**src/rtl/wb_spi_pkg.sv**
```systemverilog
// Shared constants and FSM encoding for the Wishbone-to-SPI-engine bridge.
package wb_spi_pkg;

  localparam int IF_DIN_W  = 11;
  localparam int IF_DOUT_W = 9;
  localparam int BUSY_BIT  = 8;

  localparam logic [1:0] ADR_CTRL   = 2'd0;
  localparam logic [1:0] ADR_DATA   = 2'd1;
  localparam logic [1:0] ADR_STATUS = 2'd2;
  localparam logic [1:0] ADR_RSVD   = 2'd3;

  typedef enum logic [2:0] {
    ST_IDLE,
    ST_HOLD,
    ST_STROBE,
    ST_WAIT_ACK,
    ST_RESP
  } state_t;

endpackage

```
**src/rtl/wb_spi_tmo.sv**
```systemverilog
// Saturating wait-state counter: flags expiry after TO_CYCLES enabled cycles
// since the last clear. Only used when WB_SPI_BRIDGE_TIMEOUT_EN is defined.
module wb_spi_tmo #(
  parameter int TO_CYCLES = 4095,
  parameter int TO_W      = 12
) (
  input  logic clk,
  input  logic rst,
  input  logic clr,
  input  logic en,
  output logic expired
);

  logic [TO_W-1:0] cnt;

  always_ff @(posedge clk or posedge rst) begin
    if (rst) begin
      cnt <= '0;
    end else if (clr) begin
      cnt <= '0;
    end else if (en && !expired) begin
      cnt <= cnt + 1'b1;
    end
  end

  // Count value k means k+1 cycles have been spent in the waiting state.
  assign expired = (cnt == TO_W'(TO_CYCLES - 1));

endmodule

```
**src/rtl/wb_spi_bridge.sv**
```systemverilog
// Wishbone classic slave driving the SPI engine's cmd/wr/rd strobe interface.
// Optional bus timeout and error response: define WB_SPI_BRIDGE_TIMEOUT_EN.
module wb_spi_bridge
  import wb_spi_pkg::*;
#(
  parameter int DW        = 32,
  parameter int TO_CYCLES = 4095,
  parameter int TO_W      = 12
) (
  input  logic                 clk,
  input  logic                 rst,
  input  logic                 wb_cyc_i,
  input  logic                 wb_stb_i,
  input  logic                 wb_we_i,
  input  logic [1:0]           wb_adr_i,
  input  logic [DW-1:0]        wb_dat_i,
  output logic [DW-1:0]        wb_dat_o,
  output logic                 wb_ack_o,
  output logic                 wb_err_o,
  output logic [IF_DIN_W-1:0]  if_din,
  output logic                 if_cmd,
  output logic                 if_wr,
  output logic                 if_rd,
  input  logic [IF_DOUT_W-1:0] if_dout,
  input  logic                 if_ack,
  input  logic                 if_irq
);

  if ((64'd1 << TO_W) <= 64'(TO_CYCLES)) begin : g_bad_to_w
    $error("wb_spi_bridge: TO_W too narrow for TO_CYCLES");
  end

  state_t              state, state_nx;
  logic [1:0]          adr_q;
  logic                we_q;
  logic [IF_DIN_W-1:0] dat_q;
  logic [IF_DIN_W-1:0] shadow_q;
  logic                abort_q;
  logic                err_q;
  logic [DW-1:0]       rdat_q;
  logic [DW-1:0]       rd_val;

  logic req, busy, to_hit;
  logic cap_req, cap_rd, imm_resp, err_nx;
  logic unused_dat;

  assign req        = wb_cyc_i & wb_stb_i & ~wb_ack_o;
  assign busy       = if_dout[BUSY_BIT];
  assign unused_dat = ^wb_dat_i[DW-1:IF_DIN_W];

`ifdef WB_SPI_BRIDGE_TIMEOUT_EN
  localparam bit RSV_ERR = 1'b1;
  logic tmo_clr, tmo_en;

  assign tmo_en  = (state == ST_HOLD) || (state == ST_WAIT_ACK);
  assign tmo_clr = (state_nx != state) &&
                   ((state_nx == ST_HOLD) || (state_nx == ST_WAIT_ACK));

  wb_spi_tmo #(
    .TO_CYCLES (TO_CYCLES),
    .TO_W      (TO_W)
  ) u_tmo (
    .clk     (clk),
    .rst     (rst),
    .clr     (tmo_clr),
    .en      (tmo_en),
    .expired (to_hit)
  );
`else
  localparam bit RSV_ERR = 1'b0;
  assign to_hit = 1'b0;
`endif

  // NOTE: every signal assigned in an always_comb gets a default first, so no path leaves it unassigned and no latch is inferred.
  always_comb begin
    state_nx = state;
    cap_req  = 1'b0;
    cap_rd   = 1'b0;
    imm_resp = 1'b0;
    err_nx   = 1'b0;
    case (state)
      ST_IDLE: begin
        if (req) begin
          cap_req = 1'b1;
          // STATUS is read-only: its writes are answered without bothering the engine.
          if ((wb_adr_i == ADR_RSVD) || (wb_we_i && wb_adr_i == ADR_STATUS)) begin
            state_nx = ST_RESP;
            imm_resp = 1'b1;
            err_nx   = RSV_ERR && (wb_adr_i == ADR_RSVD);
          end else if (wb_we_i && wb_adr_i == ADR_DATA && busy) begin
            state_nx = ST_HOLD;
          end else begin
            state_nx = ST_STROBE;
          end
        end
      end
      ST_HOLD: begin
        if (!wb_cyc_i) begin
          state_nx = ST_IDLE;
        end else if (to_hit) begin
          state_nx = ST_RESP;
          err_nx   = 1'b1;
        end else if (!busy) begin
          state_nx = ST_STROBE;
        end
      end
      ST_STROBE: state_nx = ST_WAIT_ACK;
      ST_WAIT_ACK: begin
        // An abandoned cycle still drains the engine handshake, but is never acked.
        if (if_ack) begin
          cap_rd   = 1'b1;
          state_nx = (abort_q || !wb_cyc_i) ? ST_IDLE : ST_RESP;
        end else if (to_hit) begin
          state_nx = (abort_q || !wb_cyc_i) ? ST_IDLE : ST_RESP;
          err_nx   = 1'b1;
        end
      end
      ST_RESP: state_nx = ST_IDLE;
      default: state_nx = ST_IDLE;
    endcase
  end

  always_comb begin
    rd_val = '0;
    if (!we_q) begin
      case (adr_q)
        ADR_CTRL:   rd_val[IF_DIN_W-1:0] = shadow_q;
        ADR_DATA:   rd_val[7:0]          = if_dout[7:0];
        ADR_STATUS: rd_val[1:0]          = {if_irq, busy};
        default:    rd_val               = '0;
      endcase
    end
  end

  // NOTE: sequential state uses non-blocking assignments so every flop samples pre-edge values regardless of statement order.
  always_ff @(posedge clk or posedge rst) begin
    if (rst) begin
      state    <= ST_IDLE;
      adr_q    <= '0;
      we_q     <= 1'b0;
      dat_q    <= '0;
      shadow_q <= '0;
      abort_q  <= 1'b0;
      err_q    <= 1'b0;
      rdat_q   <= '0;
    end else begin
      state <= state_nx;
      if (cap_req) begin
        adr_q <= wb_adr_i;
        we_q  <= wb_we_i;
        dat_q <= wb_dat_i[IF_DIN_W-1:0];
      end
      if (cap_req) begin
        abort_q <= 1'b0;
      end else if (((state == ST_STROBE) || (state == ST_WAIT_ACK)) && !wb_cyc_i) begin
        abort_q <= 1'b1;
      end
      if (state_nx == ST_RESP) begin
        err_q <= err_nx;
      end
      if (imm_resp) begin
        rdat_q <= '0;
      end else if (cap_rd) begin
        rdat_q <= rd_val;
      end
      if (if_cmd) begin
        shadow_q <= dat_q;
      end
    end
  end

  // Moore outputs: decoded only from the state register and latched request.
  assign if_cmd = (state == ST_STROBE) &&  we_q && (adr_q == ADR_CTRL);
  assign if_wr  = (state == ST_STROBE) &&  we_q && (adr_q == ADR_DATA);
  assign if_rd  = (state == ST_STROBE) && !we_q;

  always_comb begin
    if_din = '0;
    if ((state == ST_STROBE) && we_q) begin
      if_din = (adr_q == ADR_CTRL) ? dat_q : {3'b000, dat_q[7:0]};
    end
  end

  assign wb_dat_o = rdat_q;
  assign wb_ack_o = (state == ST_RESP) && !err_q;
`ifdef WB_SPI_BRIDGE_TIMEOUT_EN
  assign wb_err_o = (state == ST_RESP) && err_q;
`else
  assign wb_err_o = 1'b0;
`endif

endmodule

```
**config.mk**
```make
export PLATFORM = asap7
export DESIGN_NAME = wb_spi_bridge
export DESIGN_NICKNAME = d
export VERILOG_FILES = /design/src/rtl/wb_spi_pkg.sv /design/src/rtl/wb_spi_tmo.sv /design/src/rtl/wb_spi_bridge.sv
export SDC_FILE = /design/constraint.sdc
export NUM_CORES = 1
export LEC_CHECK = 0
export BUFFER_PORTS_ARGS = -buffer_cell BUFx2_ASAP7_75t_R
export CAP_MARGIN = 20
export CORE_ASPECT_RATIO = 2
export CORE_MARGIN = 2
export CORE_UTILIZATION = 25
export CORNER = BC
export DETAILED_ROUTE_END_ITERATION = 6
export PLACE_DENSITY = 0.49
export SLEW_MARGIN = 20
export SYNTH_ARGS = -nofsm -noshare
export SYNTH_HDL_FRONTEND = slang
export SYNTH_SLANG_ARGS = --single-unit
```
**constraint.sdc**
```tcl
# times in ps, capacitances in fF
create_clock -name clk -period 180 [get_ports clk]
set_input_delay 45 -clock clk [delete_from_list [all_inputs] [get_ports clk]]
set_output_delay 45 -clock clk [all_outputs]
set_load 3 [all_outputs]
```
**asap7_excerpts/config.mk**
```make
# Excerpt of asap7/config.mk
# A value set with ?= is a default, which the design's own settings replace.
export DONT_USE_CELLS          = *x1p*_ASAP7* *xp*_ASAP7*
export DONT_USE_CELLS          += SDF* ICG*
export PLACE_DENSITY ?= 0.60
export MIN_ROUTING_LAYER       ?= M2
export MIN_CLK_ROUTING_LAYER   ?= M4
export MAX_ROUTING_LAYER       ?= M7
```
**asap7_excerpts/tech.lef**
```lef
# Excerpt of asap7/lef/asap7_tech_1x_201209.lef
LAYER M2
  TYPE ROUTING ;
  DIRECTION HORIZONTAL ;
  WIDTH 0.018 ;
  PITCH 0.045 0.036 ;
END M2
LAYER M3
  TYPE ROUTING ;
  DIRECTION VERTICAL ;
  PITCH 0.036 ;
  WIDTH 0.018 ;
END M3
LAYER M4
  TYPE ROUTING ;
  DIRECTION HORIZONTAL ;
  PITCH 0.048 ;
  WIDTH 0.024 ;
END M4
LAYER M5
  TYPE ROUTING ;
  DIRECTION VERTICAL ;
  PITCH 0.048 ;
  WIDTH 0.024 ;
END M5
LAYER M6
  TYPE ROUTING ;
  DIRECTION HORIZONTAL ;
  PITCH 0.064 ;
  WIDTH 0.032 ;
END M6
LAYER M7
  TYPE ROUTING ;
  DIRECTION VERTICAL ;
  PITCH 0.064 ;
  WIDTH 0.032 ;
  TYPE ROUTING ;
  DIRECTION VERTICAL ;
END M7
# Excerpt of asap7/lef/asap7sc7p5t_28_R_1x_220121a.lef
SITE asap7sc7p5t
  CLASS CORE ;
  SIZE 0.054 BY 0.270 ;
END asap7sc7p5t
```
**asap7_excerpts/setRC.tcl**
```tcl
# Excerpt of asap7/setRC.tcl
# kohm/um and fF/um, for estimates until the routed wires are extracted.
set_layer_rc -layer M2 -resistance 4.62311E-02 -capacitance 1.84542E-01
set_layer_rc -layer M3 -resistance 3.63251E-02 -capacitance 1.53955E-01
set_layer_rc -layer M4 -resistance 2.03083E-02 -capacitance 1.89434E-01
set_layer_rc -layer M5 -resistance 1.93005E-02 -capacitance 1.71593E-01
set_layer_rc -layer M6 -resistance 1.18619E-02 -capacitance 1.76146E-01
set_layer_rc -layer M7 -resistance 1.25311E-02 -capacitance 1.47030E-01
set_wire_rc -signal -resistance 3.23151E-02 -capacitance 1.73323E-01
set_wire_rc -clock -resistance 5.13971E-02 -capacitance 1.44549E-01
```
**asap7_excerpts/cells.lib**
```liberty
/* An excerpt, not the whole library; the values are those that the flow read. It holds, for a
   selection of cell families, the type with the most instances after synthesis of the first run. It
   also covers part of the worst setup path after layout of the first run. Some of that path's arcs
   have their delay table, in full. All files have the units and conditions of the first. Other
   cells, attributes and tables are omitted. */
/* asap7/lib/NLDM/asap7sc7p5t_INVBUF_RVT_FF_nldm_220122.lib.gz */
library (asap7sc7p5t_INVBUF_RVT_FF_nldm_211120) {
  delay_model : table_lookup;
  capacitive_load_unit (1,ff);
  leakage_power_unit : "1pW";
  time_unit : "1ps";
  voltage_unit : "1V";
  nom_temperature : 0;
  nom_voltage : 0.77;
  operating_conditions (PVT_0P77V_0C) {
    process : 1;
    temperature : 0;
    voltage : 0.77;
  }
  lu_table_template (delay_template_7x7_x1) {
    variable_1 : input_net_transition;
    variable_2 : total_output_net_capacitance;
  }
  cell (BUFx2_ASAP7_75t_R) {
    area : 0.0729;
    leakage_power () {
      value : 86.9786;
    }
    pin (Y) {
      direction : output;
      function : "A";
      max_capacitance : 92.16;
    }
    pin (A) {
      direction : input;
      capacitance : 0.577042;
    }
  }
  cell (BUFx3_ASAP7_75t_R) {
    area : 0.08748;
    pin (Y) {
      direction : output;
      function : "A";
      max_capacitance : 92.16;
      timing () {
        related_pin : "A";
        timing_sense : positive_unate;
        timing_type : combinational;
        cell_rise (delay_template_7x7_x1) {
          index_1 ("5, 10, 20, 40, 80, 160, 320");
          index_2 ("1.44, 2.88, 5.76, 11.52, 23.04, 46.08, 92.16");
          values ( \
            "11.5991, 13.2707, 16.1685, 21.4832, 31.7658, 52.1587, 92.8633", \
            "13.1278, 14.7776, 17.6644, 22.9715, 33.2555, 53.6453, 94.3518", \
            "15.8255, 17.495, 20.3944, 25.6585, 35.9459, 56.3511, 97.0527", \
            "19.397, 21.1285, 24.0605, 29.4169, 39.6587, 60.0748, 100.767", \
            "24.01, 25.8579, 28.8689, 34.2457, 44.549, 64.9698, 105.804", \
            "29.7434, 31.8028, 35.0564, 40.4207, 50.6544, 71.1613, 111.883", \
            "36.184, 38.5544, 42.1955, 48.0169, 58.3653, 78.6883, 119.356" \
          );
        }
      }
    }
    pin (A) {
      direction : input;
      capacitance : 0.693513;
    }
  }
  cell (INVx1_ASAP7_75t_R) {
    area : 0.04374;
    leakage_power () {
      value : 32.6162;
    }
    pin (Y) {
      direction : output;
      function : "!A";
      max_capacitance : 46.08;
    }
    pin (A) {
      direction : input;
      capacitance : 0.683716;
    }
  }
}
/* asap7/lib/NLDM/asap7sc7p5t_OA_RVT_FF_nldm_211120.lib.gz */
library (asap7sc7p5t_OA_RVT_FF_nldm_211120) {
  cell (OA21x2_ASAP7_75t_R) {
    area : 0.10206;
    leakage_power () {
      value : 118.393;
    }
    pin (Y) {
      direction : output;
      function : "(A1 * B) + (A2 * B)";
      max_capacitance : 92.16;
    }
    pin (A1) {
      direction : input;
      capacitance : 0.618357;
    }
    pin (A2) {
      direction : input;
      capacitance : 0.64849;
    }
    pin (B) {
      direction : input;
      capacitance : 0.636321;
    }
  }
}
/* asap7/lib/NLDM/asap7sc7p5t_SIMPLE_RVT_FF_nldm_211120.lib.gz */
library (asap7sc7p5t_SIMPLE_RVT_FF_nldm_250407) {
  lu_table_template (delay_template_7x7) {
    variable_1 : input_net_transition;
    variable_2 : total_output_net_capacitance;
  }
  cell (NAND2x1_ASAP7_75t_R) {
    area : 0.08748;
    cell_leakage_power : 73.0228;
    leakage_power () {
      value : 73.0228;
    }
    pin (Y) {
      direction : output;
      function : "(!A) + (!B)";
      max_capacitance : 46.08;
    }
    pin (A) {
      direction : input;
      capacitance : 1.07898;
    }
    pin (B) {
      direction : input;
      capacitance : 1.08055;
    }
  }
  cell (OR5x1_ASAP7_75t_R) {
    area : 0.11664;
    pin (Y) {
      direction : output;
      function : "(A) + (B) + (C) + (D) + (E)";
      max_capacitance : 46.08;
      timing () {
        related_pin : "E";
        timing_sense : positive_unate;
        timing_type : combinational;
        cell_fall (delay_template_7x7) {
          index_1 ("5, 10, 20, 40, 80, 160, 320");
          index_2 ("0.72, 1.44, 2.88, 5.76, 11.52, 23.04, 46.08");
          values ( \
            "31.5083, 34.6834, 39.835, 48.3359, 63.0679, 90.3514, 143.77", \
            "32.3439, 35.5111, 40.6736, 49.1681, 63.9006, 91.1815, 144.6", \
            "33.7983, 36.968, 42.1233, 50.6051, 65.3382, 92.6386, 146.06", \
            "36.176, 39.3605, 44.5211, 53.0345, 67.7755, 95.0875, 148.482", \
            "39.1863, 42.4702, 47.7857, 56.4203, 71.3412, 98.781, 152.188", \
            "43.464, 46.8916, 52.3713, 61.2829, 76.4368, 104.05, 157.606", \
            "50.9656, 54.6716, 60.5459, 69.905, 85.5438, 113.487, 167.243" \
          );
        }
      }
    }
    pin (A) {
      direction : input;
      capacitance : 0.56734;
    }
    pin (B) {
      direction : input;
      capacitance : 0.522478;
    }
    pin (C) {
      direction : input;
      capacitance : 0.520474;
    }
    pin (D) {
      direction : input;
      capacitance : 0.52088;
    }
    pin (E) {
      direction : input;
      capacitance : 0.561649;
    }
  }
}
/* asap7/lib/NLDM/asap7sc7p5t_SEQ_RVT_FF_nldm_220123.lib */
library (asap7sc7p5t_SEQ_RVT_FF_nldm_220123) {
  cell (DFFASRHQNx1_ASAP7_75t_R) {
    area : 0.37908;
    leakage_power () {
      value : 190.671;
    }
    pin (QN) {
      direction : output;
      function : "IQN";
      max_capacitance : 46.08;
    }
    pin (CLK) {
      direction : input;
      capacitance : 0.503152;
    }
    pin (D) {
      direction : input;
      capacitance : 0.623429;
    }
    pin (RESETN) {
      direction : input;
      capacitance : 0.802909;
    }
    pin (SETN) {
      direction : input;
      capacitance : 1.16446;
    }
    ff (IQN,IQNN) {
      clear : "!SETN";
      clocked_on : "CLK";
      next_state : "!D";
      preset : "!RESETN";
    }
  }
}
```
---- Yosys cells after proc, flatten, opt, wreduce, memory -nomap -nowiden ----
Cells that the tools add are included.
cells by class
  eq/ne operators ......................... 12
  mux-type cells .......................... 25
  bitwise gates (word level) .............. 3
  reductions and logical operators ........ 18
operator list
  operator              count
  $mux W32              2
  $mux W11              3
  $mux W3               7
  $pmux W3 S4           1
  $pmux W6 S2           1
  $mux W1               9
  $logic_and A1 B1 Y1   8
  $eq A2 B2 Y1 const B  3
  $eq A3 B2 Y1 const B  2
  $pmux W2 S3           1
  $eq A2 B1 Y1 const B  2
  $ne A2 B2 Y1 const B  2
  $reduce_bool A2 Y1    2
  $eq A3 B1 Y1 const B  1
  $eq A3 B3 Y1 const B  1
  $logic_not A3 Y1      1
  $logic_or A1 B1 Y1    3
  $ne A3 B3 Y1 const B  1
  $reduce_and A3 Y1     1
  $and A1 B1 Y1         2
  $logic_not A1 Y1      2
  $logic_not A2 Y1      1
  $mux W2               1
  $not A1 Y1            1
word-level totals
  bits in registers ....................... 61
  input bits .............................. 50
  logic and storage cells ................. 65
  output and inout bits ................... 48

---- Longest topological paths before layout ----
Gate-level depths: netlist of the first run.
  word-level depth ........................ 7
  mapped depth ............................ 9
  gate-level depth less buffers ........... 6

---- Worst setup path before layout of the first run ----
Ideal clock, no wire load.
  path type ............................... reg-to-output
  start point ............................. reg state[1]
  end point ............................... out if_din[0]
  stages on the path, launching flop included .. 6
  path slack .............................. -19.8 ps
  arrival ................................. 154.8 ps
  path buffers ............................ 1
  data required time ...................... 135.0 ps
  cell sequence ........................... DFFASRHQNx1 > INVx1 > NAND2x1 > OR3x1 > BUFx2 > NOR2x1
between the ends
  cells in the longest elaborated chain, start to end .. 3
RTL lines
  element                 RTL line              source
  start, declared         wb_spi_bridge.sv:33   state_t state, state_nx;
  start signal, assigned  wb_spi_bridge.sv:147  state <= state_nx;
  $eq A3 B2 Y1            wb_spi_bridge.sv:179  if ((state == ST_STROBE) && we_q) begin
  $logic_and A1 B1 Y1     wb_spi_bridge.sv:179
  $mux W11                wb_spi_bridge.sv:179
  end, declared           wb_spi_bridge.sv:20   output logic [IF_DIN_W-1:0] if_din,
Every way passes these cells.

---- Final worst setup path of the first run ----
  start point ............................. reg state[1]
  end point ............................... out if_din[10]
Same word-level chain as after synthesis.

---- The excerpt's cells in the synthesized netlist of the first run ----
instances and area
  cell              count  area of all instances (um^2)
  DFFASRHQNx1       40     15.163
  NAND2x1           26     2.274
  BUFx2             26     1.895
  OA21x2            22     2.245
  INVx1             20     0.875
  OR5x1             1      0.117
  BUFx3             1      0.087
  other types (25)  88     9.944
  total             224    32.601

---- Cell delays on the worst setup path of the routed design of the first run ----
With extracted wires. A load is pins plus wire; the timer also models wire resistance, so a delay can differ from the table's value at that load.
start of the path
  path type ............................... reg-to-output
  launch clock arrival .................... 42.9 ps
arcs
  cell         pins     edges       input wire delay (ps)  input slew (ps)  fanout  load capacitance (fF)  arc delay (ps)
  DFFASRHQNx1  CLK->QN  rise->fall  0.0                    19.5             3       3.50                   52.7
  OR5x1        E->Y     fall->fall  0.7                    31.0             2       1.97                   40.1
  OR2x6        B->Y     fall->fall  0.1                    18.5             5       8.55                   23.8
  NOR2x1       B->Y     fall->rise  3.2                    17.8             1       0.86                   9.2
  BUFx3        A->Y     rise->rise  0.1                    11.6             1       3.18                   15.4
at the end point
  arrival ................................. 188.6 ps
  data required time ...................... 135.0 ps
  path slack .............................. -53.6 ps

==> results.yml, run 1 <==
status:
  status: "complete, but fails checks"
  violations: "negative setup slack"
timing:
  setup_slack_ps: -53.6
  rsz0062_at_grt: "true"
  drv_slew: 0
  finClkSkew_ps: 2.61
  timing.hold.ws_ps: 13.7
  worst_slew_pin_slew_ps: 59.5
  post-route-period-util: 1.30
  final.min_clock_period_ps: 234
  fmax_mhz: 4280
  finalHoldViolations: 0
  setup_violations: 38
  slew_headroom: 0.814
critical_path:
  crit_chain: "OR5x1 > OR2x6 > NOR2x1 > BUFx3"
  crit_path_top_delay_cell: "DFFASRHQNx1"
  path_max_fanout: 5
  cp.arrival_ps: 189
  crit_type: "flip-flop to output pin"
  max_stage_delay_ps: 53
  worstPathRequired_ps: 135
  end_kind: "output pin"
  cp-start-kind: "flip-flop"
power:
  vdd_drop_max_uv: 6330
  power_mw: 1.96
  power.density_mw_per_mm2: 43200
  leakage_nw: 24.2
routing:
  drtPass1Iterations: 2
  vias_per_cell: 4.89
  wl_per_cell_um: 1.74
  drc: 0
  vias: 2262
  drt_wl_total_um: 807
  drtIter0Drc: 17
  ant_nets: 0
logic_synthesis:
  synth_ff_type: "DFFASRHQNx1"
  avgSynthCellArea_um2: 0.146
  synthArstFlopShare: 1.00
  yosys_warnings: 1
  yosysSeqAreaShare: 0.465
  synthDistinctLibCells: 32
  syn_inst: 224
  ys_ff_latch: 40
  syn_area_um2: 32.6
clocking:
  clkSlewWorstSetupHoldPaths_ps: 20
  cts_hold_buf: 0
  clk_latency_ps: 43
  cts_buffers: 5
  numClockSinks: 40
  htree_levels: 2
  cts_tree: "done"
  clockRootBuffer: "BUFx4"
  cts_buffer_depth: 2
job:
  drv_cap: 0
global_route:
  grt-ovfl-total: 0
  track_usage: 0.0404
  grt_pass1_wl_mm: 1.25
  grt_max_degree: 26
  grt_pass1_vias: 2242
floorplan:
  die_area_um2: 243
  io_pins: 98
  core-area_um2: 127
  dieWidth_um: 12.1
  start_util: 0.256
  num_rows: 59
  chipHeight_um: 20.1
final_layout:
  fin_nets: 394
  drive_gt1_frac: 0.432
  area_growth_pct: 39.6
  insertedDiodeCount: 0
  layout_common_cells: "DFFASRHQNx1 (40), TIEHIx1 (40), BUFx2 (39)"
placement:
  dpl.hpwl_um: 650
  numPortBuffers: 54
  gp_congestion: 0.519
min_path:
  min_path_type: "input pin to flip-flop"
path summary, 6_finish.rpt:
kind | slack, ps | depth (start not counted) | to | startpoint
worst min register to register | 37 | 1 | wb_dat_o[2]$_DFFE_PP0P_ | wb_dat_o[2]$_DFFE_PP0P_
min in group asynchronous | 19 | 3 | wb_dat_o[7]$_DFFE_PP0P_ | rst
worst min-delay path | 14 | 2 | dat_q[2]$_DFFE_PP0P_ | wb_dat_i[2]
max in group asynchronous | 136 | 3 | shadow_q[3]$_DFFE_PP0P_ | rst
worst max register to register | -8 | 7 | wb_dat_o[8]$_DFFE_PP0P_ | state[1]$_DFFE_PP0P_
worst max-delay path | -54 | 4 | if_din[10] | state[1]$_DFFE_PP0P_
sequential cells by signal, indices dropped and copies added, names as in the netlist:
signal	count
we_q	1
state	3
dat_q	11
wb_dat_o	11
shadow_q	11
adr_q	2
abort_q	1
synth_stat cells, types with 2 or more instances:
cell / number / area share
OR3x1: 3 / 0.0081
NAND2x1: 26 / 0.070
AO22x1: 5 / 0.020
BUFx6f: 3 / 0.013
INVx1: 20 / 0.027
AND3x1: 6 / 0.016
DFFASRHQNx1: 40 / 0.47
OAI22x1: 9 / 0.040
AND2x2: 3 / 0.0081
NOR2x1: 12 / 0.032
AO21x1: 4 / 0.011
OAI21x1: 3 / 0.011
AND4x1: 3 / 0.0094
BUFx2: 26 / 0.058
OA211x2: 2 / 0.0072
OA21x2: 22 / 0.069
AND2x4: 9 / 0.040
OR2x2: 4 / 0.011
AOI21x1: 11 / 0.039
kinds of logic after synthesis:
family          synth area share
flops                      0.465
compound gates             0.205
buf+inv                    0.120
other cells              0.00268
simple gates               0.207
metrics by stage:
stage | std cells | worst slack, ps | setup TNS [ps] | utilization | cell area [um2]
2_1_floorplan | 284 | -15.2 | -79.5 | - | 35.8
3_3_place_gp | 444 | -10.3 | -113 | 0.332 | 42.2
3_5_place_dp | 444 | -10.7 | -150 | 0.332 | 42.2
4_1_cts | 462 | -55.6 | -831 | 0.356 | 45.3
5_1_grt | 463 | -60.9 | -980 | 0.358 | 45.5
6_report | 463 | -53.6 | -789 | 0.358 | 45.5
area by class of cell:
type | instances | area [um2]
timing repair buffer | 85 | 8.03
sequential | 40 | 15.2
clock buffer | 5 | 0.510
multi-input combinational | 127 | 14.2
tap | 118 | 3.44
tie | 62 | 2.71
fill | 686 | 81.8
clock inverter | 3 | 0.262
inverter | 23 | 1.15
critical path: cells and delay by family (launching register included):
| kind | cells | cell delay (ps) |
|---|---|---|
| simple gates | 3 | 73 |
| buf+inv | 1 | 15 |
| flops | 1 | 53 |
where the power goes:
part	switching, mW	internal, mW
logic	0.504	0.552
clock network	0.125	0.0779
registers	0.155	0.551
per-layer routing:
metal | track usage | vias to the layer above | routed length (um)
M1 | - | 890 | -
M2 | 0.0684 | 1221 | 256
M3 | 0.0895 | 111 | 425
M4 | 0.0163 | 40 | 68
M5 | 0.0220 | 0 | 56
M6 | 0 | 0 | 0
M7 | 0 | - | 0
repair_timing:
action,4_1_cts,5_1_grt
endpoints found under the setup margin,47,51
pin swaps,13,5
gates cloned,4,0
resized for setup,44,5
setup buffers,6,2
Note: power is estimated with default switching activity, not from simulation.
==> run 2, diff against run 1 <==
Settings changed: CORE_UTILIZATION 25 to 46, PLACE_DENSITY 0.49 to 0.79.
==> run 2 against run 1 <==
Compared with the run above:
- non-clock buffer count is 3 lower
- the flow still finishes with violations (negative setup slack)
- maximum frequency is 1.5% lower
- register-to-register slack better by 2 ps
- critical path depth is 1 higher
- worst hold slack better by 0.59 ps
- highest routed layer unchanged
- combinational power hardly changed
- design area is 0.99% lower
- clock skew is 0.19 ps higher
- total power is 1.6% higher
- sequential power is 2% higher
==> results.yml, run 2 (same netlist as run 1, synthesis figures left out) <==
timing:
  rsz0062_at_grt: "true"
  finClkSkew_ps: 2.79
  final.min_clock_period_ps: 237
  fmax_mhz: 4220
  setup_violations: 27
  timing.hold.ws_ps: 14.3
  drv_slew: 0
  worst_slew_pin_slew_ps: 94.0
  post-route-period-util: 1.32
  setup_slack_ps: -57.1
  slew_headroom: 0.706
  finalHoldViolations: 0
routing:
  drc: 0
  drt_wl_total_um: 721
  drtPass1Iterations: 3
  vias_per_cell: 5.32
  wl_per_cell_um: 1.68
  ant_nets: 0
  drtIter0Drc: 12
  vias: 2278
floorplan:
  start_util: 0.477
  dieWidth_um: 9.95
  die_area_um2: 158
  num_rows: 43
  core-area_um2: 68.3
  chipHeight_um: 15.9
  io_pins: 98
critical_path:
  crit_type: "flip-flop to output pin"
  cp.arrival_ps: 192
  end_kind: "output pin"
  critical-path-top-delay-family: "simple AND/OR/NAND/NOR gates"
  rrSetupSlack_ps: -6
  reg2reg_to: "wb_dat_o[9]$_DFFE_PP0P_"
  crit_path_top_delay_cell: "DFFASRHQNx1"
  max_stage_delay_ps: 52
  r2r-start: "state[0]$_DFFE_PP0P_"
  cp_num_buf_inv: 2
  crit_chain: "INVx4 > OR5x1 > OR2x6 > NOR2x2 > BUFx6f"
  rr_worst_depth: 7
  worstPathRequired_ps: 135
  cp-start-kind: "flip-flop"
  path_max_fanout: 5
clocking:
  cts_tree: "done"
  htree_levels: 2
  clockRootBuffer: "BUFx4"
  clkSlewWorstSetupHoldPaths_ps: 19
  clk_latency_ps: 43
  numClockSinks: 40
  cts_buffers: 5
  cts_hold_buf: 0
  cts_buffer_depth: 2
placement:
  dpl.hpwl_um: 568
  gp_congestion: 0.502
  place_inst: 411
  placed_area_um2: 41.2
  numPortBuffers: 54
global_route:
  track_usage: 0.0558
  grt_max_degree: 41
  grt-ovfl-total: 0
  grt_pass1_vias: 2226
  grt_pass1_wl_mm: 1.13
final_layout:
  finalInstanceArea_um2: 45.1
  drive_gt1_frac: 0.453
  fin_nets: 391
  fin_cells: 428
  insertedDiodeCount: 0
  layout_common_cells: "DFFASRHQNx1 (40), TIEHIx1 (40), BUFx2 (39)"
  area_growth_pct: 38.2
job:
  drv_cap: 0
power:
  leakage_nw: 24.6
  power.density_mw_per_mm2: 44300
  vdd_drop_max_uv: 27600
status:
  status: "complete, but fails checks"
  violations: "negative setup slack"
min_path:
  min_from: "wb_dat_i[3]"
  hold_end: "dat_q[3]$_DFFE_PP0P_"
  min_path_type: "input pin to flip-flop"
  whs_path_depth: 2
run 2: cell type report:
cell class | instances | area [um2]
clock buffers | 5 | 0.510
clock inverters | 3 | 0.277
well taps | 86 | 2.51
repair buffers | 82 | 7.98
tie cells | 62 | 2.71
inverters | 23 | 1.15
multi-input cells | 127 | 14.8
flip-flops and latches | 40 | 15.2
fillers | 360 | 23.3
run 2: worst max path at each step:
| stage | from | end | slack [ps] | cells past startpoint |
|---|---|---|---|---|
| 5_1_grt | state[0]$_DFFE_PP0P_ | if_cmd | -62 | 5 |
| 6_report | state[0]$_DFFE_PP0P_ | if_din[8] | -57 | 5 |
| 3_3_place_gp | state[1]$_DFFE_PP0P_ | if_din[8] | -12 | 4 |
| 3_5_place_dp | state[1]$_DFFE_PP0P_ | if_din[9] | -13 | 4 |
| 2_1_floorplan | state[0]$_DFFE_PP0P_ | if_cmd | -15 | 7 |
| 4_1_cts | state[0]$_DFFE_PP0P_ | if_din[9] | -57 | 5 |
run 2: power by group:
group,leakage [nW],switching (mW),internal [mW]
combinational,19.3,0.508,0.562
sequential,4.71,0.170,0.551
clock,0.593,0.125,0.0790
total,24.6,0.803,1.19
run 2: what timing repair did:
| action | 4_1_cts | 5_1_grt |
|---|---|---|
| resized for setup | 38 | 22 |
| setup buffers | 7 | 5 |
| endpoints found under the setup margin | 47 | 45 |
| gates cloned | 3 | 0 |
| pin swaps | 13 | 5 |
run 2: per-stage QoR:
stage	util	power [mW]	setup WS (ps)	TNS [ps]
2_1_floorplan	-	1.42	-15.2	-79.5
3_3_place_gp	0.603	1.62	-12.2	-119
3_5_place_dp	0.603	1.63	-12.8	-134
4_1_cts	0.643	1.95	-56.6	-769
5_1_grt	0.659	2.07	-62.0	-950
6_report	0.659	2.00	-57.1	-803
run 2: routing by layer:
metal  track usage  wire length [um]  vias to the layer above
M6               0                 0                        0
M5          0.0276                50                        0
M7               0                 0                        -
M4          0.0282                76                       41
M3           0.124               382                      137
M2          0.0916               211                     1216
M1               -                 -                      884
run 2: worst register-to-register path: cells and delay by family (launching register included):
kind | cells | stage delay, ps
DFF | 1 | 53
buffers and inverters | 3 | 52
AOI/OAI and AO/OA | 2 | 34
and+or+nand+nor | 2 | 34
==> run 3, diff against run 2 <==
Settings changed: SETUP_SLACK_MARGIN set to 2.0.
==> run 3 against run 2 <==
Compared with the run above:
- the flow still finishes with violations (negative setup slack)
- clock power about the same
- design area up 1.0%
- routed wire length down 3.5%
- non-clock buffer count up 3
- critical path depth down 1
- sequential share of layout area down 0.33 points
- worst hold slack worse by 0.38 ps
- die area unchanged
==> results.yml, run 3 (same netlist as run 1, synthesis figures left out) <==
status:
  status: "complete, but fails checks"
  violations: "negative setup slack"
critical_path:
  rr_worst_depth: 9
  worstPathRequired_ps: 135
  crit_type: "flip-flop to output pin"
  end_kind: "output pin"
  r2r-start: "state[2]$_DFFE_PP0P_"
  cp.arrival_ps: 189
  crit_chain: "OR5x1 > OR2x6 > NOR2x1 > BUFx3"
  path_max_fanout: 5
  max_stage_delay_ps: 53
  reg2reg_to: "wb_dat_o[10]$_DFFE_PP0P_"
  crit_path_top_delay_cell: "DFFASRHQNx1"
  cp-start-kind: "flip-flop"
  rrSetupSlack_ps: -24
clocking:
  clkSlewWorstSetupHoldPaths_ps: 19
  cts_buffer_depth: 2
  htree_levels: 2
  cts_tree: "done"
  cts_hold_buf: 0
  numClockSinks: 40
  cts_buffers: 5
  clockRootBuffer: "BUFx4"
  clk_latency_ps: 43
timing:
  post-route-period-util: 1.30
  slew_headroom: 0.683
  fmax_mhz: 4270
  finClkSkew_ps: 2.91
  drv_slew: 0
  worst_slew_pin_slew_ps: 101
  rsz0062_at_grt: "true"
  setup_violations: 41
  finalHoldViolations: 0
  final.min_clock_period_ps: 234
  setup_slack_ps: -54.0
power:
  leakage_nw: 25.5
  power.share.sequential: 0.358
  power.density_mw_per_mm2: 44400
  power_mw: 2.02
  p_switching_uw: 810
  vdd_drop_max_uv: 25500
  p_int_mw: 1.21
  power_frac_clock: 0.101
  swShare: 0.401
  power_frac_comb: 0.541
min_path:
  hold_end: "dat_q[4]$_DFFE_PP0P_"
  min_from: "wb_dat_i[4]"
  min_path_type: "input pin to flip-flop"
  whs_path_depth: 2
global_route:
  grt_pass1_wl_mm: 1.09
  grt_pass1_vias: 2200
  grt-ovfl-total: 0
  grt_max_degree: 41
  track_usage: 0.0536
routing:
  drtIter0Drc: 22
  vias: 2272
  ant_nets: 0
  drc: 0
  vias_per_cell: 5.27
  drtPass1Iterations: 3
  drt_wl_total_um: 696
  wl_per_cell_um: 1.61
final_layout:
  fin_nets: 394
  fin_cells: 431
  layout_common_cells: "DFFASRHQNx1 (40), TIEHIx1 (40), BUFx2 (39)"
  drive_gt1_frac: 0.470
  insertedDiodeCount: 0
  area_growth_pct: 39.6
  finalInstanceArea_um2: 45.5
  final_core_util: 0.666
placement:
  numPortBuffers: 54
  post-place-ws_ps: -12.1
  gp_congestion: 0.500
  place_inst: 412
  dpl.hpwl_um: 555
  placed_area_um2: 41.3
floorplan:
  chipHeight_um: 15.9
  core-area_um2: 68.3
  start_util: 0.477
  io_pins: 98
  num_rows: 43
  dieWidth_um: 9.95
  die_area_um2: 158
job:
  drv_cap: 0
==> run 3: cell types whose count changed in the layout (fill, tap and decap cells not counted), sizes merged <==
cell | previous run | this run
BUF | 87 | 90
==> run 3: layout make-up <==
| cell class | count | area (um2) |
|---|---|---|
| fillers | 378 | 22.8 |
| flip-flops and latches | 40 | 15.2 |
| multi-input cells | 127 | 15.0 |
| repair buffers | 85 | 8.24 |
| tie cells | 62 | 2.71 |
| well taps | 86 | 2.51 |
| inverters | 23 | 1.15 |
| clock buffers | 5 | 0.510 |
| clock inverters | 3 | 0.277 |
==> run 3: worst max-delay path by stage <==
| stage | end | slack, ps | cells after the start | startpoint |
|---|---|---|---|---|
| 2_1_floorplan | if_cmd | -15 | 7 | state[0]$_DFFE_PP0P_ |
| 3_3_place_gp | if_din[9] | -12 | 4 | state[1]$_DFFE_PP0P_ |
| 3_5_place_dp | if_din[9] | -12 | 4 | state[1]$_DFFE_PP0P_ |
| 4_1_cts | if_din[8] | -53 | 4 | state[1]$_DFFE_PP0P_ |
| 5_1_grt | if_din[2] | -59 | 6 | state[1]$_DFFE_PP0P_ |
| 6_report | if_din[8] | -54 | 4 | state[1]$_DFFE_PP0P_ |
==> run 3: per-stage QoR <==
| stage | hold slack, ps | setup TNS, ps |
|---|---|---|
| final | 14.0 | -1205 |
| after global routing | 12.7 | -1353 |
| after CTS | 13.7 | -876 |
| after detailed placement | 38.6 | -130 |
| after global placement | 38.4 | -119 |
| after floorplan | 37.3 | -79.5 |
==> run 3: repair_timing <==
| action | 4_1_cts | 5_1_grt |
|---|---|---|
| endpoints found under the setup margin | 48 | 49 |
| gates cloned | 2 | 1 |
| setup buffers | 5 | 5 |
| resized for setup | 42 | 22 |
| pin swaps | 11 | 10 |
==> run 3: worst max-delay path: cells and delay by family, from the launching register on <==
| family | cells | cell delay (ps) |
|---|---|---|
| flip-flops | 1 | 53 |
| buffers and inverters | 1 | 15 |
| AND/OR/NAND/NOR | 3 | 75 |
==> run 3: metal layers <==
layer	global-route usage	up-vias	routed length, um	share of wire
M4	0.0248	43	72	0.10
M5	0.0245	0	44	0.063
M2	0.0939	1205	214	0.31
M6	0	0	0	0
M1	-	890	-	-
M3	0.117	134	365	0.52
M7	0	-	0	0
==> run 3: power groups by stage <==
stage	clock network (mW)	registers, mW	logic [mW]
final	0.204	0.722	1.09
after global placement	0	0.715	0.903
after CTS	0.206	0.709	1.04
after floorplan	0	0.709	0.709
after global routing	0.214	0.736	1.14
after detailed placement	0	0.718	0.912
